==> config.mk <==
export PLATFORM = asap7
export DESIGN_NAME = booth_ctrl
export DESIGN_NICKNAME = d
export VERILOG_FILES = /design/src/rtl/booth_pkg.sv /design/src/rtl/booth_ctrl.sv
export SDC_FILE = /design/constraint.sdc
export NUM_CORES = 1
export LEC_CHECK = 0
export BUFFER_PORTS_ARGS = -buffer_cell BUFx2_ASAP7_75t_R
export CORE_ASPECT_RATIO = 0.5
export CORE_MARGIN = 1.5
export CORE_UTILIZATION = 32
export CORNER = WC
export CTS_BUF_LIST = BUFx4_ASAP7_75t_R BUFx8_ASAP7_75t_R
export DETAILED_ROUTE_END_ITERATION = 7
export GPL_TIMING_DRIVEN = 0
export SLEW_MARGIN = 25
export SYNTH_ARGS = -nofsm -noshare
export SYNTH_HDL_FRONTEND = slang
export SYNTH_SLANG_ARGS = --single-unit
==> constraint.sdc <==
# times in ps, capacitances in fF
create_clock -name clk -period 490 [get_ports clk]
set_clock_uncertainty 5 [all_clocks]
set_input_delay 24.5 -clock clk [delete_from_list [all_inputs] [get_ports clk]]
set_output_delay 24.5 -clock clk [all_outputs]
set_load 0.5 [all_outputs]
==> src/rtl/booth_pkg.sv <==
// Shared definitions for the Booth multiplier controller and its datapath.
package booth_pkg;

  // Datapath command codes; the datapath acts only when the code changes.
  localparam logic [1:0] DP_INIT  = 2'b00;
  localparam logic [1:0] DP_ADD   = 2'b01;
  localparam logic [1:0] DP_SUB   = 2'b10;
  localparam logic [1:0] DP_SHIFT = 2'b11;

  typedef enum logic [2:0] {
    S_IDLE,
    S_INIT,
    S_ADD,
    S_SUB,
    S_CAN1,
    S_CAN2,
    S_SHIFT,
    S_DONE
  } state_e;

  typedef enum logic [1:0] {
    OP_NOP,
    OP_ADD,
    OP_SUB
  } booth_op_e;

  // Radix-2 Booth recoding of {B0, q_m1}.
  function automatic booth_op_e booth_decode(input logic b0, input logic q_m1);
    booth_op_e op;
    case ({b0, q_m1})
      2'b10:   op = OP_SUB;
      2'b01:   op = OP_ADD;
      default: op = OP_NOP;
    endcase
    return op;
  endfunction

  // Command issued while in a state. CAN1/CAN2 reuse ADD/SUB so a no-op
  // step still produces code changes; IDLE/DONE keep the last code.
  function automatic logic [1:0] state_cmd(input state_e s, input logic [1:0] hold);
    logic [1:0] cmd;
    case (s)
      S_INIT:  cmd = DP_INIT;
      S_ADD:   cmd = DP_ADD;
      S_SUB:   cmd = DP_SUB;
      S_CAN1:  cmd = DP_ADD;
      S_CAN2:  cmd = DP_SUB;
      S_SHIFT: cmd = DP_SHIFT;
      default: cmd = hold;
    endcase
    return cmd;
  endfunction

endpackage

==> src/rtl/booth_ctrl.sv <==
// Booth multiplier controller: sequences INIT/ADD/SUB/SHIFT commands to an
// external datapath and captures the product with a valid/ready handshake.
module booth_ctrl
  import booth_pkg::*;
#(
  parameter int unsigned BIT_LEN = 4
) (
  input  logic                   clk,
  input  logic                   rst,
  input  logic                   start,
  input  logic [BIT_LEN-1:0]     a_in,
  input  logic [BIT_LEN-1:0]     b_in,
  output logic                   in_ready,
  output logic                   busy,
  output logic                   out_valid,
  input  logic                   out_ready,
  output logic [2*BIT_LEN-1:0]   product,
  output logic                   err,
  output logic [1:0]             dp_state,
  output logic [BIT_LEN-1:0]     dp_in1,
  output logic [BIT_LEN-1:0]     dp_in2,
  input  logic [1:0]             dp_signal,
  input  logic [2*BIT_LEN-1:0]   dp_out
);

  localparam int unsigned CNT_W = $clog2(BIT_LEN + 1);

  state_e                 state_q, state_d;
  logic [1:0]             dp_state_q, dp_state_d;
  logic [BIT_LEN-1:0]     dp_in1_q, dp_in1_d;
  logic [BIT_LEN-1:0]     dp_in2_q, dp_in2_d;
  logic [2*BIT_LEN-1:0]   product_q, product_d;
  logic                   err_q, err_d;
  logic                   q_m1_q, q_m1_d;
  logic [CNT_W-1:0]       shift_cnt_q, shift_cnt_d;

  booth_op_e              op;
  logic                   last_shift;

  // State and datapath-command registers.
  always_ff @(posedge clk) begin
    if (rst) begin
      state_q     <= S_IDLE;
      dp_state_q  <= DP_SHIFT;
      dp_in1_q    <= '0;
      dp_in2_q    <= '0;
      product_q   <= '0;
      err_q       <= 1'b0;
      q_m1_q      <= 1'b0;
      shift_cnt_q <= '0;
    end else begin
      state_q     <= state_d;
      dp_state_q  <= dp_state_d;
      dp_in1_q    <= dp_in1_d;
      dp_in2_q    <= dp_in2_d;
      product_q   <= product_d;
      err_q       <= err_d;
      q_m1_q      <= q_m1_d;
      shift_cnt_q <= shift_cnt_d;
    end
  end

  // Next-state decode, operand capture, shift counting and result capture.
  always_comb begin
    state_d     = state_q;
    dp_in1_d    = dp_in1_q;
    dp_in2_d    = dp_in2_q;
    product_d   = product_q;
    err_d       = err_q;
    q_m1_d      = q_m1_q;
    shift_cnt_d = shift_cnt_q;

    op         = booth_decode(dp_signal[1], q_m1_q);
    last_shift = (shift_cnt_q == CNT_W'(1));

    case (state_q)
      S_IDLE: begin
        if (start) begin
          state_d     = S_INIT;
          dp_in1_d    = a_in;
          dp_in2_d    = b_in;
          shift_cnt_d = CNT_W'(BIT_LEN);
          err_d       = 1'b0;
          q_m1_d      = 1'b0;
        end
      end
      S_INIT: begin
        state_d = (op == OP_SUB) ? S_SUB : S_SHIFT;
      end
      S_ADD, S_SUB, S_CAN2: begin
        state_d = S_SHIFT;
      end
      S_CAN1: begin
        state_d = S_CAN2;
      end
      S_SHIFT: begin
        shift_cnt_d = shift_cnt_q - CNT_W'(1);
        if (dp_signal[0] != last_shift) begin
          err_d   = 1'b1;
          state_d = S_DONE;
        end else if (last_shift) begin
          state_d = S_DONE;
        end else begin
          case (op)
            OP_SUB:  state_d = S_SUB;
            OP_ADD:  state_d = S_ADD;
            default: state_d = S_CAN1;
          endcase
        end
      end
      S_DONE: begin
        if (out_ready) state_d = S_IDLE;
      end
      default: state_d = S_IDLE;
    endcase

    // SHIFT never follows itself, so state_d alone marks entry; B0 seen now
    // is the pre-shift LSB that becomes the Booth history bit.
    if (state_d == S_SHIFT) q_m1_d = dp_signal[1];

    if ((state_d == S_DONE) && (state_q != S_DONE)) product_d = dp_out;

    dp_state_d = state_cmd(state_d, dp_state_q);
  end

  assign in_ready  = (state_q == S_IDLE);
  assign busy      = (state_q != S_IDLE);
  assign out_valid = (state_q == S_DONE);
  assign product   = product_q;
  assign err       = err_q;
  assign dp_state  = dp_state_q;
  assign dp_in1    = dp_in1_q;
  assign dp_in2    = dp_in2_q;

endmodule

* Yosys cells after proc, flatten, opt, wreduce, memory -nomap -nowiden
Cells that the tools add are included.
** Operators by class
- Add/subtract/negate cells :: 1
- Reductions and logical operators :: 14
- Muxes and demuxes :: 16
- Equal/unequal tests :: 23
** Operator list (count)
- $eq A3 B3 Y1 const B :: 8
- $mux W3 :: 6
- $pmux W3 S6 :: 1
- $eq A3 B2 Y1 const B :: 4
- $pmux W3 S2 :: 2
- $eq A3 B1 Y1 const B :: 3
- $pmux W2 S4 :: 1
- $reduce_and A2 Y1 :: 3
- $reduce_bool A2 Y1 :: 3
- $eq A2 B1 Y1 const B :: 2
- $eq A2 B2 Y1 const B :: 2
- $mux W1 :: 4
- $ne A2 B2 Y1 const B :: 2
- $pmux W2 S2 :: 1
- $reduce_bool A4 Y1 :: 1
- $reduce_or A2 Y1 :: 2
- $logic_not A3 Y1 :: 1
- $ne A3 B3 Y1 const B :: 1
- $reduce_and A3 Y1 :: 1
- $reduce_bool A3 Y1 :: 1
- $reduce_or A3 Y1 :: 1
- $sub A3 B1 Y3 const B :: 1
- $pmux W1 S2 :: 1
- $logic_and A1 B1 Y1 :: 1
- $ne A1 B1 Y1 :: 1
** Word-level totals
- Input port bits :: 22
- Output and inout port bits :: 22
- Word-level logic and storage cells :: 62
- Register bits after elaboration :: 26

* Depth between registers and ports, before layout
Gate-level depths: netlist of run 1.
- Depth after elaboration :: 10
- Gate-level depth with buffers :: 8
- Mapped depth without buffers :: 5

* Worst setup path before layout of run 1
OpenSTA, ideal clock, no wires.
- Path type :: reg-to-reg
- From :: reg shift_cnt_q[0]
- To :: reg product_q[0], in the netlist product[0]
- Data required time :: 457.4 ps
- Slack :: 59.0 ps
- Cell stages (with the launch flop) :: 9
- Setup time :: 27.6 ps
- Arrival :: 398.5 ps
- Clock period less this slack :: 431.0 ps
- Buffers on the path :: 3
- Cell sequence :: DFFHQNx1 INVx1 AOI21x1 OR4x1 BUFx3 BUFx3 NAND2x1 OA211x2 BUFx2
** On the way
- Word-level cells in the longest chain between the ends :: 6
- Elaborated cells between the ends (all ways) :: 7
- Classes of those cells :: eq/ne: 3; mux: 3; reduce/logical: 1
** RTL lines
- start: declaration :: RTL line booth_ctrl.sv:35 : logic [CNT_W-1:0] shift_cnt_q, shift_cnt_d;
- start signal: assignment :: RTL line booth_ctrl.sv:59 : shift_cnt_q <= shift_cnt_d;
- $eq A3 B1 Y1 * :: RTL line booth_ctrl.sv:74 : last_shift = (shift_cnt_q == CNT_W'(1));
- $mux W3 / $ne A1 B1 Y1 (equally long branches) :: RTL line booth_ctrl.sv:101, booth_ctrl.sv:98
- $mux W3 * :: RTL line booth_ctrl.sv:98 : if (dp_signal[0] != last_shift) begin
- $pmux W3 S6 * :: RTL line booth_ctrl.sv:76 : case (state_q)
- $eq A3 B3 Y1 * :: RTL line booth_ctrl.sv:121 : if ((state_d == S_DONE) && (state_q != S_DONE)) product_d = dp_out;
- $logic_and A1 B1 Y1 * :: RTL line booth_ctrl.sv:121
- end signal: assignment :: RTL line booth_ctrl.sv:56 : product_q <= product_d;
- end: declaration :: RTL line booth_ctrl.sv:32 : logic [2*BIT_LEN-1:0] product_q, product_d;
Every way passes the cells marked *; elsewhere a longest branch is shown, timed or not.
A chain may end at the register's enable or synchronous reset.

* Worst setup path in the final report of run 1
- From :: reg shift_cnt_q[0]
- To :: reg product_q[7], in the netlist product[7]
The elaborated chain is that of the path after synthesis.

==> metrics.csv, run 1 <==
stage,metric,value,unit
logic_synthesis,Yosys warning count,1,
detailed_routing,DRT iter0 DRCs,33,
clock_tree,"Reg clk slew, reported paths",40,ps
timing,Max Clock Freq,2170,MHz
detailed_routing,drt via density,6.05,
power,Cell Pwr Density,6470,nW/um2
placed_design,Post-DP HPWL,346,um
detailed_routing,routed len/inst,1.63,um
logic_synthesis,ys async rst share,0,%
timing,RSZ-0062 raised after global routing,no,
floorplanning,core area,62.1,um2
setup_path,CP Launch Type,flip-flop,
grt,GRT overflow,0,
logic_synthesis,Cells after Synth,179,
floorplanning,I/O pin cnt,44,
clock_tree,CTS resizes,0,
placed_design,gpl congestion,0.503,
min_path,hold depth,3,
setup_path,RR Endpoint,product[7]$_SDFFE_PP0P_,
timing,count of final hold-check violations,0,
timing,Finish-stage setup viols,0,
min_path,hold_sp,rst,
placed_design,# port buffers,42,
floorplanning,chip height,8.77,um
floorplanning,die area,127,um2
logic_synthesis,cell area after synthesis,21.3,um2
logic_synthesis,#FFs+latches synth,26,
setup_path,worst setup path category,reg2reg,
floorplanning,chip width,14.5,um
detailed_routing,drt total wl,433,um
timing,max-slew violation count,0,
final_layout,synthesis-to-layout area growth,22.0,%
logic_synthesis,"Seq/Total Area, Yosys",35.6,%
min_path,Worst Hold Class,in2reg,
detailed_routing,Final ANT Viol Nets,0,
grt,largest net degree at the start of global routing,14,
setup_path,Critical Path RT,549,ps
timing,Final TNS setup,0,ps
timing,Slew @ Worst Pin,120,ps
timing,crit share post-route,94.0,%
setup_path,FF-to-FF setup slack,29,ps
detailed_routing,via count,1610,
logic_synthesis,most common flop cell mapped by yosys,DFFHQNx1,
final_layout,ratio of cells with drive above 1 in the final layout,52.2,%
grt,gr usage total,4.20,%
logic_synthesis,syn nets,201,
grt,vias in the first global route,1550,
min_path,WHS Endpoint,dp_state[0]$_SDFFE_PP1P_,
clock_tree,Clock Tree Buf Depth,2,
floorplanning,Starting Density,34.2,%
power,Tot Pwr,0.168,mW
setup_path,CP arrival,520,ps
timing,Tmin final,461,ps
power,Leak,339,nW
logic_synthesis,synth unique cells,28,
clock_tree,clk sinks,26,
setup_path,Worst Path Max Fanout,10,
floorplanning,row count,20,
detailed_routing,# DRC,0,
setup_path,Setup crit end kind,flip-flop,
final_layout,Fillers,334,
detailed_routing,router iterations before antenna repair,3,
setup_path,R2R depth,8,
logic_synthesis,syn avg cell area,0.119,um2
setup_path,RR Startpoint,shift_cnt_q[0]$_SDFFE_PP0P_,
final_layout,Ant. Diodes,0,
final_layout,fin nets,250,
timing,relative slew slack,62.5,%
power,worst vdd ir,0.00176,V
grt,first-pass GRT wire length,698,um
clock_tree,TritonCTS clock tree,done,
clock_tree,Worst-Skew Late Latency,78,ps
status,status,finished clean,
clock_tree,Root Buffer,BUFx4,
clock_tree,H-tree lvl count,1,
clock_tree,CTS buffer count,3,
job,Max Cap Viol,0,
## state kept, by name, summed over array words and instances (netlist names)
register	count
dp_state	2
dp_in1	4
state_q	3
q_m1_q	1
dp_in2	4
product	8
err	1
shift_cnt_q	3
## what timing repair did
item,CTS,global route
endpoints found under the setup margin,0,0
endpoints found under the hold margin,3,0
hold buffers,2,0
setup buffers,0,0
## Yosys cell counts, drive strengths merged, types with 2 or more instances
| library cell | n | area [um2] |
|---|---|---|
| OA211 | 18 | 2.10 |
| AOI21 | 3 | 0.350 |
| OR3 | 2 | 0.175 |
| INV | 28 | 1.22 |
| AND5 | 2 | 0.233 |
| BUF | 28 | 2.11 |
| OAI21 | 3 | 0.350 |
| AO21 | 10 | 0.875 |
| AND4 | 4 | 0.408 |
| DFFHQN | 26 | 7.58 |
| AO31 | 2 | 0.467 |
| OA21 | 5 | 0.510 |
| AOI211 | 2 | 0.350 |
| AND3 | 5 | 0.437 |
| OR2 | 10 | 0.875 |
| NAND2 | 11 | 0.962 |
| AND2 | 6 | 0.525 |
| NOR2 | 5 | 0.437 |
## worst max-delay path, cell delays in order, from the launching register on
cell and delay [ps]:
DFFHQNx1 115, INVx1 37, AOI21x1 46, OR4x1 68
BUFx3 42, BUFx3 46, NAND2x1 19, OA211x2 41
BUFx2 26
## per-stage QoR
stage          std cells  instance area (um2)  worst slack [ps]  util [%]  hold WS, ps
4_1_cts              266                 26.0              28.7      41.8         3.00
6_report             266                 26.0              29.3      41.8         2.94
3_3_place_gp         261                 25.5              31.4      41.1         53.2
3_5_place_dp         261                 25.5              30.0      41.1         54.5
2_1_floorplan        179                 21.3              59.0         -         10.8
5_1_grt              266                 26.0              11.4      41.8         1.20
## how the worst max path moves through the flow
stage,from,end,cells after the start
6_report,shift_cnt_q[0]$_SDFFE_PP0P_,product[7]$_SDFFE_PP0P_,8
5_1_grt,shift_cnt_q[0]$_SDFFE_PP0P_,product[0]$_SDFFE_PP0P_,8
4_1_cts,shift_cnt_q[0]$_SDFFE_PP0P_,product[0]$_SDFFE_PP0P_,8
3_5_place_dp,shift_cnt_q[0]$_SDFFE_PP0P_,product[0]$_SDFFE_PP0P_,8
3_3_place_gp,shift_cnt_q[0]$_SDFFE_PP0P_,product[7]$_SDFFE_PP0P_,8
2_1_floorplan,shift_cnt_q[0]$_SDFFE_PP0P_,product[0]$_SDFFE_PP0P_,8
## kinds of logic after synthesis
logic type / share of synthesized area (%)
buf+inv: 15.7
simple gates: 20.8
compound gates: 26.3
flops: 35.6
xor+xnor: 1.51
## cell type report
| type | instances | area [um2] | area share (%) |
|---|---|---|---|
| repair buffers | 44 | 3.21 | 12.4 |
| plain buffers | 28 | 2.11 | 8.15 |
| multi-input cells | 97 | 10.4 | 39.9 |
| well taps | 40 | 1.17 | 4.49 |
| flip-flops and latches | 26 | 7.58 | 29.2 |
| clock buffers | 3 | 0.306 | 1.18 |
| inverters | 28 | 1.22 | 4.72 |
## placed cells by master, fill, tap and decap left out, types with 5 or more instances in the layout
cell type,netlist,layout
BUFx3,5,5
AND3x1,5,5
BUFx2,23,67
DFFHQNx1,26,26
OA211x2,18,18
NOR2x1,5,5
OR2x2,10,10
INVx1,28,28
OA21x2,5,5
AND2x2,6,6
NAND2x1,11,11
AO21x1,10,10
## routing by layer
layer  wire length (um)  global-route usage (%)  up-vias
M7                    0                       0        -
M6                    0                       0        0
M5                   32                    2.21        0
M4                   23                    1.46       31
M3                  194                    7.89       75
M2                  183                    9.06      826
M1                    -                       -      678
## power by group
group / total, mW / internal, mW / leakage (nW) / switching (mW)
logic: 0.0771 / 0.0425 / 264 / 0.0344
registers: 0.0677 / 0.0635 / 70.3 / 0.00411
clock network: 0.0230 / 0.00874 / 4.95 / 0.0143
total: 0.168 / 0.115 / 339 / 0.0527
(Power assumes the default switching activity.)
==> run 2, diff against run 1 <==
--- a/config.mk
+++ b/config.mk
@@ -13,6 +13,7 @@
 export CTS_BUF_LIST = BUFx4_ASAP7_75t_R BUFx8_ASAP7_75t_R
 export DETAILED_ROUTE_END_ITERATION = 7
 export GPL_TIMING_DRIVEN = 0
+export PLACE_DENSITY = 0.56
 export SLEW_MARGIN = 25
 export SYNTH_ARGS = -nofsm -noshare
 export SYNTH_HDL_FRONTEND = slang
==> run 2 against run 1 <==
Net effect:
- die area unchanged
- fmax about the same
- worst setup slack better by 0.22 ps
- power up 3.7%
- utilization up 0.40 points
- non-clock buffer count up 1
- via count up 1.6%
- clock-buffer cell count up 1
- first-iteration DRC count down 73%
- sequential power about the same
- clock power up 26%
- largest cell class unchanged
- highest routed layer unchanged
==> metrics.csv, run 2 (synthesized netlist as in run 1, its figures left out) <==
stage,metric,value,unit,change
status,status,finished clean,,unchanged
floorplanning,die area,127,um2,unchanged
timing,max-slew violation count,0,,unchanged
placed_design,Cell Count Post-Placement,261,,unchanged
clock_tree,TritonCTS clock tree,done,,unchanged
setup_path,worst setup path category,reg2reg,,unchanged
clock_tree,Root Buffer,BUFx4,,unchanged
timing,WHS,8.44,ps,was 2.94 ps
placed_design,placed inst area,25.5,um2,unchanged
timing,fin worst setup slack,29.5,ps,was 29.3 ps
setup_path,WP buf/inv,4,,unchanged
detailed_routing,drt total wl,437,um,was 433 um
clock_tree,Clock Tree Buf Depth,2,,unchanged
setup_path,CP cell instances,INVx1 -> AOI21x1 -> OR4x1 -> BUFx3 -> BUFx3 -> NAND2x1 -> OA211x2 -> BUFx2,,unchanged
floorplanning,chip width,14.5,um,unchanged
clock_tree,"Reg clk slew, reported paths",40,ps,about the same
final_layout,"Design Area, Final",26.2,um2,was 26.0 um2
grt,GRT overflow,0,,unchanged
job,Max Cap Viol,0,,unchanged
clock_tree,Worst-Skew Late Latency,78,ps,about the same
grt,vias in the first global route,1587,,"was 1,550"
clock_tree,H-tree lvl count,1,,unchanged
min_path,Worst Hold Class,in2reg,,unchanged
grt,first-pass GRT wire length,703,um,was 698 um
detailed_routing,router iterations before antenna repair,3,,unchanged
placed_design,Setup WS pre-CTS,30.9,ps,was 30.0 ps
final_layout,"leading cell types in the layout, fill and taps excluded","BUFx2 (68), INVx1 (28), DFFHQNx1 (26), OA211x2 (18), NAND2x1 (11)",,"was BUFx2 (67), INVx1 (28), DFFHQNx1 (26), OA211x2 (18), NAND2x1 (11)"
clock_tree,clk sinks,26,,unchanged
grt,largest net degree at the start of global routing,15,,was 14
final_layout,post-route insts no fill,268,,was 266
setup_path,cell family with most CP delay,buffers and inverters,,unchanged
detailed_routing,M4 WL,27,um,was 23 um
detailed_routing,Final ANT Viol Nets,0,,unchanged
grt,gr usage total,4.24,%,was 4.20%
timing,Max Clock Freq,2170,MHz,about the same
detailed_routing,Top Layer Used,M5,,unchanged
timing,crit share post-route,94.0,%,about the same
setup_path,CP Launch Type,flip-flop,,unchanged
floorplanning,core area,62.1,um2,unchanged
power,Tot Pwr,0.174,mW,was 0.168 mW
setup_path,"slowest stage delay, CP",114,ps,was 115 ps
timing,relative slew slack,62.9,%,was 62.5%
timing,RSZ-0062 raised after global routing,no,,unchanged
floorplanning,Starting Density,34.2,%,unchanged
timing,Slew @ Worst Pin,119,ps,was 120 ps
setup_path,Worst Path Max Fanout,10,,unchanged
placed_design,# port buffers,42,,unchanged
placed_design,gpl congestion,0.492,,was 0.503
detailed_routing,drt via density,6.10,,was 6.05
detailed_routing,via count,1636,,"was 1,610"
detailed_routing,# DRC,0,,unchanged
floorplanning,I/O pin cnt,44,,unchanged
setup_path,slowest cell on the critical path,DFFHQNx1,,unchanged
final_layout,ratio of cells with drive above 1 in the final layout,52.6,%,was 52.2%
final_layout,max reg flops,8,,unchanged
detailed_routing,DRT iter0 DRCs,9,,was 33
power,Leak,343,nW,was 339 nW
floorplanning,chip height,8.77,um,unchanged
power,worst vdd ir,0.00201,V,was 0.00176 V
final_layout,final core occ,42.2,%,was 41.8%
final_layout,synthesis-to-layout area growth,23.2,%,was 22.0%
timing,Finish-stage setup viols,0,,unchanged
timing,count of final hold-check violations,0,,unchanged
min_path,hold depth,3,,unchanged
detailed_routing,routed wl M3,182,um,was 194 um
final_layout,"commonest non-fill, non-tap cell in the layout",BUFx2,,unchanged
setup_path,CP arrival,520,ps,about the same
setup_path,R2R depth,8,,unchanged
final_layout,fin nets,251,,was 250
final_layout,Ant. Diodes,0,,unchanged
final_layout,Fillers,365,,was 334
placed_design,Post-DP HPWL,347,um,was 346 um
floorplanning,row count,20,,unchanged
clock_tree,CTS buffer count,3,,unchanged
timing,Tmin final,460,ps,was 461 ps
detailed_routing,wire length on M2,189,um,was 183 um
setup_path,Critical Path Stages,8,,unchanged
setup_path,Critical Path RT,550,ps,was 549 ps
detailed_routing,routed len/inst,1.63,um,about the same
setup_path,Setup crit end kind,flip-flop,,unchanged
setup_path,Crit path top cell by count,BUFx3,,unchanged
timing,Final TNS setup,0,ps,unchanged
power,Cell Pwr Density,6640,nW/um2,was 6470 nW/um2
## run 2: final cells by class
cell class              count  area (um2)  share of cell area (%)
repair buffers             45        3.28                    12.5
clock buffers               4       0.481                    1.84
plain buffers              28        2.11                    8.07
flip-flops and latches     26        7.58                    28.9
multi-input cells          97        10.4                    39.5
well taps                  40        1.17                    4.45
inverters                  28        1.22                    4.67
## run 2: what timing repair did
action / 4_1_cts / 5_1_grt
hold buffers: 3 / 0
gates resized for setup: 0 / 0
setup buffers: 0 / 0
hold endpoints to repair: 3 / 0
## run 2: path summary, 6_finish.rpt
| check | startpoint | endpoint | slack [ps] |
|---|---|---|---|
| max | shift_cnt_q[0]$_SDFFE_PP0P_ | product[0]$_SDFFE_PP0P_ | 30 |
| min | out_ready | state_q[0]$_SDFF_PP0_ | 8 |
| max reg2reg | shift_cnt_q[0]$_SDFFE_PP0P_ | product[0]$_SDFFE_PP0P_ | 30 |
| min reg2reg | dp_state[0]$_SDFFE_PP1P_ | dp_state[0]$_SDFFE_PP1P_ | 113 |
## run 2: power breakdown
group | internal, mW | switching (mW)
sequential | 0.0635 | 0.00419
combinational | 0.0425 | 0.0345
clock | 0.0141 | 0.0148
total | 0.120 | 0.0535
## run 2: worst min-delay path, stage by stage
cell,delay [ps]
BUFx2,29
AOI221x1,27
OA21x2,37
## run 2: metal layers
layer / GRT usage, % / vias up
M4: 1.61 / 32
M7: 0 / -
M1: - / 681
M2: 9.11 / 856
M3: 7.40 / 67
M5: 2.87 / 0
M6: 0 / 0
==> run 3, diff against run 2 <==
--- a/config.mk
+++ b/config.mk
@@ -10,7 +10,6 @@
 export CORE_MARGIN = 1.5
 export CORE_UTILIZATION = 32
 export CORNER = WC
-export CTS_BUF_LIST = BUFx4_ASAP7_75t_R BUFx8_ASAP7_75t_R
 export DETAILED_ROUTE_END_ITERATION = 7
 export GPL_TIMING_DRIVEN = 0
 export PLACE_DENSITY = 0.56
==> constraint.sdc (replaced) <==
# times in ps, capacitances in fF
create_clock -name clk -period 490 [get_ports clk]
set_clock_uncertainty 5 [all_clocks]
set_input_delay 147 -clock clk [delete_from_list [all_inputs] [get_ports clk]]
set_output_delay 147 -clock clk [all_outputs]
set_load 0.5 [all_outputs]
==> run 3 against run 2 <==
Net effect:
- final cell count fell by 0.37%
- utilization fell by 0.12 points
- register-to-register slack barely moved
- sequential share of layout area rose by 0.081 points
- power fell by 0.56%
- clock power fell by 8.0%
- cell area fell by 0.28%
- sequential cell count did not move
- combinational power rose by 2%
- non-clock buffer count fell by 1
- fmax fell by 3.8%
- sequential power fell by 0.9%
==> metrics.csv, run 3 (synthesized netlist as in run 1, its figures left out) <==
stage,metric,value,unit,change
placed_design,# port buffers,42,,unchanged
timing,RSZ-0062 raised after global routing,no,,unchanged
final_layout,ratio of cells with drive above 1 in the final layout,52.4,%,was 52.6%
timing,Finish-stage setup viols,0,,unchanged
power,Int Power,0.119,mW,was 0.120 mW
detailed_routing,routed len/inst,1.64,um,was 1.63 um
timing,count of final hold-check violations,0,,unchanged
timing,Slew @ Worst Pin,120,ps,was 119 ps
floorplanning,die area,127,um2,unchanged
grt,vias in the first global route,1591,,"was 1,587"
timing,max-slew violation count,0,,unchanged
detailed_routing,via count,1657,,"was 1,636"
clock_tree,Clock Tree Buf Depth,2,,unchanged
final_layout,post-route insts no fill,267,,was 268
clock_tree,Worst-Skew Late Latency,78,ps,about the same
clock_tree,"Reg clk slew, reported paths",41,ps,was 40 ps
power,switching part of the total,31.2,%,was 30.8%
min_path,WHS Endpoint,state_q[2]$_SDFF_PP0_,,was state_q[0]$_SDFF_PP0_
grt,first-pass GRT wire length,706,um,was 703 um
power,clock power share,15.4,%,was 16.6%
floorplanning,I/O pin cnt,44,,unchanged
setup_path,Worst Path Max Fanout,10,,unchanged
timing,Tmin final,479,ps,was 460 ps
clock_tree,clk sinks,26,,unchanged
status,status,finished clean,,unchanged
floorplanning,core area,62.1,um2,unchanged
setup_path,CP Launch Type,flip-flop,,unchanged
timing,fin worst setup slack,11.1,ps,was 29.5 ps
final_layout,"leading cell types in the layout, fill and taps excluded","BUFx2 (67), INVx1 (28), DFFHQNx1 (26), OA211x2 (18), NAND2x1 (11)",,"was BUFx2 (68), INVx1 (28), DFFHQNx1 (26), OA211x2 (18), NAND2x1 (11)"
setup_path,Critical Path RT,338,ps,was 550 ps
floorplanning,chip width,14.5,um,unchanged
setup_path,R2R depth,8,,unchanged
final_layout,Sequential cell area,7.58,um2,unchanged
floorplanning,Starting Density,34.2,%,unchanged
placed_design,gpl congestion,0.492,,unchanged
final_layout,fin nets,250,,was 251
clock_tree,CTS buffer count,3,,unchanged
job,Max Cap Viol,0,,unchanged
grt,gr usage total,4.28,%,was 4.24%
setup_path,Setup crit end kind,primary output,,was flip-flop
setup_path,worst setup path category,reg2out,,was reg2reg
timing,crit share post-route,97.7,%,was 94.0%
timing,Final TNS setup,0,ps,unchanged
grt,largest net degree at the start of global routing,15,,unchanged
detailed_routing,router iterations before antenna repair,4,,was 3
detailed_routing,# DRC,0,,unchanged
floorplanning,row count,20,,unchanged
setup_path,RR Startpoint,shift_cnt_q[0]$_SDFFE_PP0P_,,unchanged
setup_path,RR Endpoint,product[0]$_SDFFE_PP0P_,,unchanged
power,Seq pwr share,38.9,%,was 39.0%
grt,GRT overflow,0,,unchanged
detailed_routing,drt via density,6.21,,was 6.10
timing,Max Clock Freq,2090,MHz,was 2170 MHz
power,Cell Pwr Density,6620,nW/um2,was 6640 nW/um2
timing,relative slew slack,62.4,%,was 62.9%
detailed_routing,DRT iter0 DRCs,15,,was 9
final_layout,synthesis-to-layout area growth,22.8,%,was 23.2%
clock_tree,TritonCTS clock tree,done,,unchanged
clock_tree,CTS Hold Buffers Added,0,,was 3
final_layout,max reg flops,8,,unchanged
detailed_routing,Final ANT Viol Nets,0,,unchanged
setup_path,FF-to-FF setup slack,29,ps,was 30 ps
clock_tree,Root Buffer,BUFx4,,unchanged
power,Tot Pwr,0.173,mW,was 0.174 mW
clock_tree,H-tree lvl count,1,,unchanged
floorplanning,chip height,8.77,um,unchanged
setup_path,CP arrival,327,ps,was 520 ps
min_path,Worst Hold Class,in2reg,,unchanged
power,worst vdd ir,0.00196,V,was 0.00201 V
final_layout,Fillers,364,,was 365
power,Leak,343,nW,about the same
placed_design,Cell Count Post-Placement,261,,unchanged
placed_design,Setup WS pre-CTS,11.1,ps,was 30.9 ps
placed_design,Post-DP HPWL,347,um,unchanged
final_layout,area of the multi-input gates,10.4,um2,unchanged
min_path,hold_sp,rst,,was out_ready
power,Comb pwr share,45.8,%,was 44.5%
final_layout,"commonest non-fill, non-tap cell in the layout",BUFx2,,unchanged
min_path,hold depth,2,,was 3
final_layout,Ant. Diodes,0,,unchanged
detailed_routing,drt total wl,439,um,was 437 um
power,Switch Pwr,0.0540,mW,was 0.0535 mW
## run 3: changes by cell type in the layout (fill, tap and decap cells not counted)
cell / before / now
BUFx8: 1 / 0
BUFx2: 68 / 67
BUFx4f: 0 / 1
BUFx3: 5 / 4
BUFx6f: 0 / 1
## run 3: stage by stage
stage | cell area, um2 | utilization, % | hold slack [ps]
floorplan | 21.3 | - | 108
global placement | 25.5 | 41.1 | 113
detailed placement | 25.5 | 41.1 | 113
CTS | 26.1 | 42.0 | 84.1
global route | 26.1 | 42.1 | 85.2
finish | 26.1 | 42.1 | 85.5
## run 3: critical path, stage by stage (launching register included)
cell,delay [ps]
DFFHQNx1,88
BUFx3,46
AND3x1,40
BUFx2,32
INVx1,13
BUFx2,27
## run 3: power by group through the flow
stage | sequential (mW) | combinational [mW] | clock (mW)
floorplan | 0.0694 | 0.0613 | 0
global placement | 0.0701 | 0.0772 | 0
detailed placement | 0.0700 | 0.0776 | 0
CTS | 0.0671 | 0.0796 | 0.0274
global route | 0.0677 | 0.0837 | 0.0284
finish | 0.0672 | 0.0792 | 0.0266
## run 3: how the worst max path moves through the flow
stage                                           start                       to  slack [ps]  depth (start not counted)
final                           state_q[1]$_SDFF_PP0_                     busy          11                          5
after global routing            state_q[1]$_SDFF_PP0_                     busy         0.7                          5
after CTS                       state_q[1]$_SDFF_PP0_                     busy           7                          5
after detailed placement                 dp_signal[0]  product[0]$_SDFFE_PP0P_          11                          8
after global placement                   dp_signal[0]  product[0]$_SDFFE_PP0P_          11                          8
after floorplan           shift_cnt_q[0]$_SDFFE_PP0P_  product[0]$_SDFFE_PP0P_          59                          8
## run 3: what timing repair did
item	in CTS	in global routing
resized for setup	0	1
endpoints found under the setup margin	2	1
endpoints found under the hold margin	0	0
setup buffers	2	0
cloned	0	0
## run 3: area by class of cell
type	count	share of cell area [%]
Multi-Input combinational cell	97	39.6
Tap cell	40	4.46
Timing Repair Buffer	44	12.3
Sequential cell	26	29.0
Buffer	28	8.31
Clock buffer	4	1.62
Inverter	28	4.69
## run 3: layer usage
layer  up-vias  wire [um]  GRT usage, %  part of all wire (%)
M6           0          0             0                     0
M5           0         38          2.87                   8.7
M1         679          -             -                     -
M7           -          0             0                     0
M2         866        187          9.19                    43
M4          33         30          1.61                   6.8
M3          79        183          7.50                    42
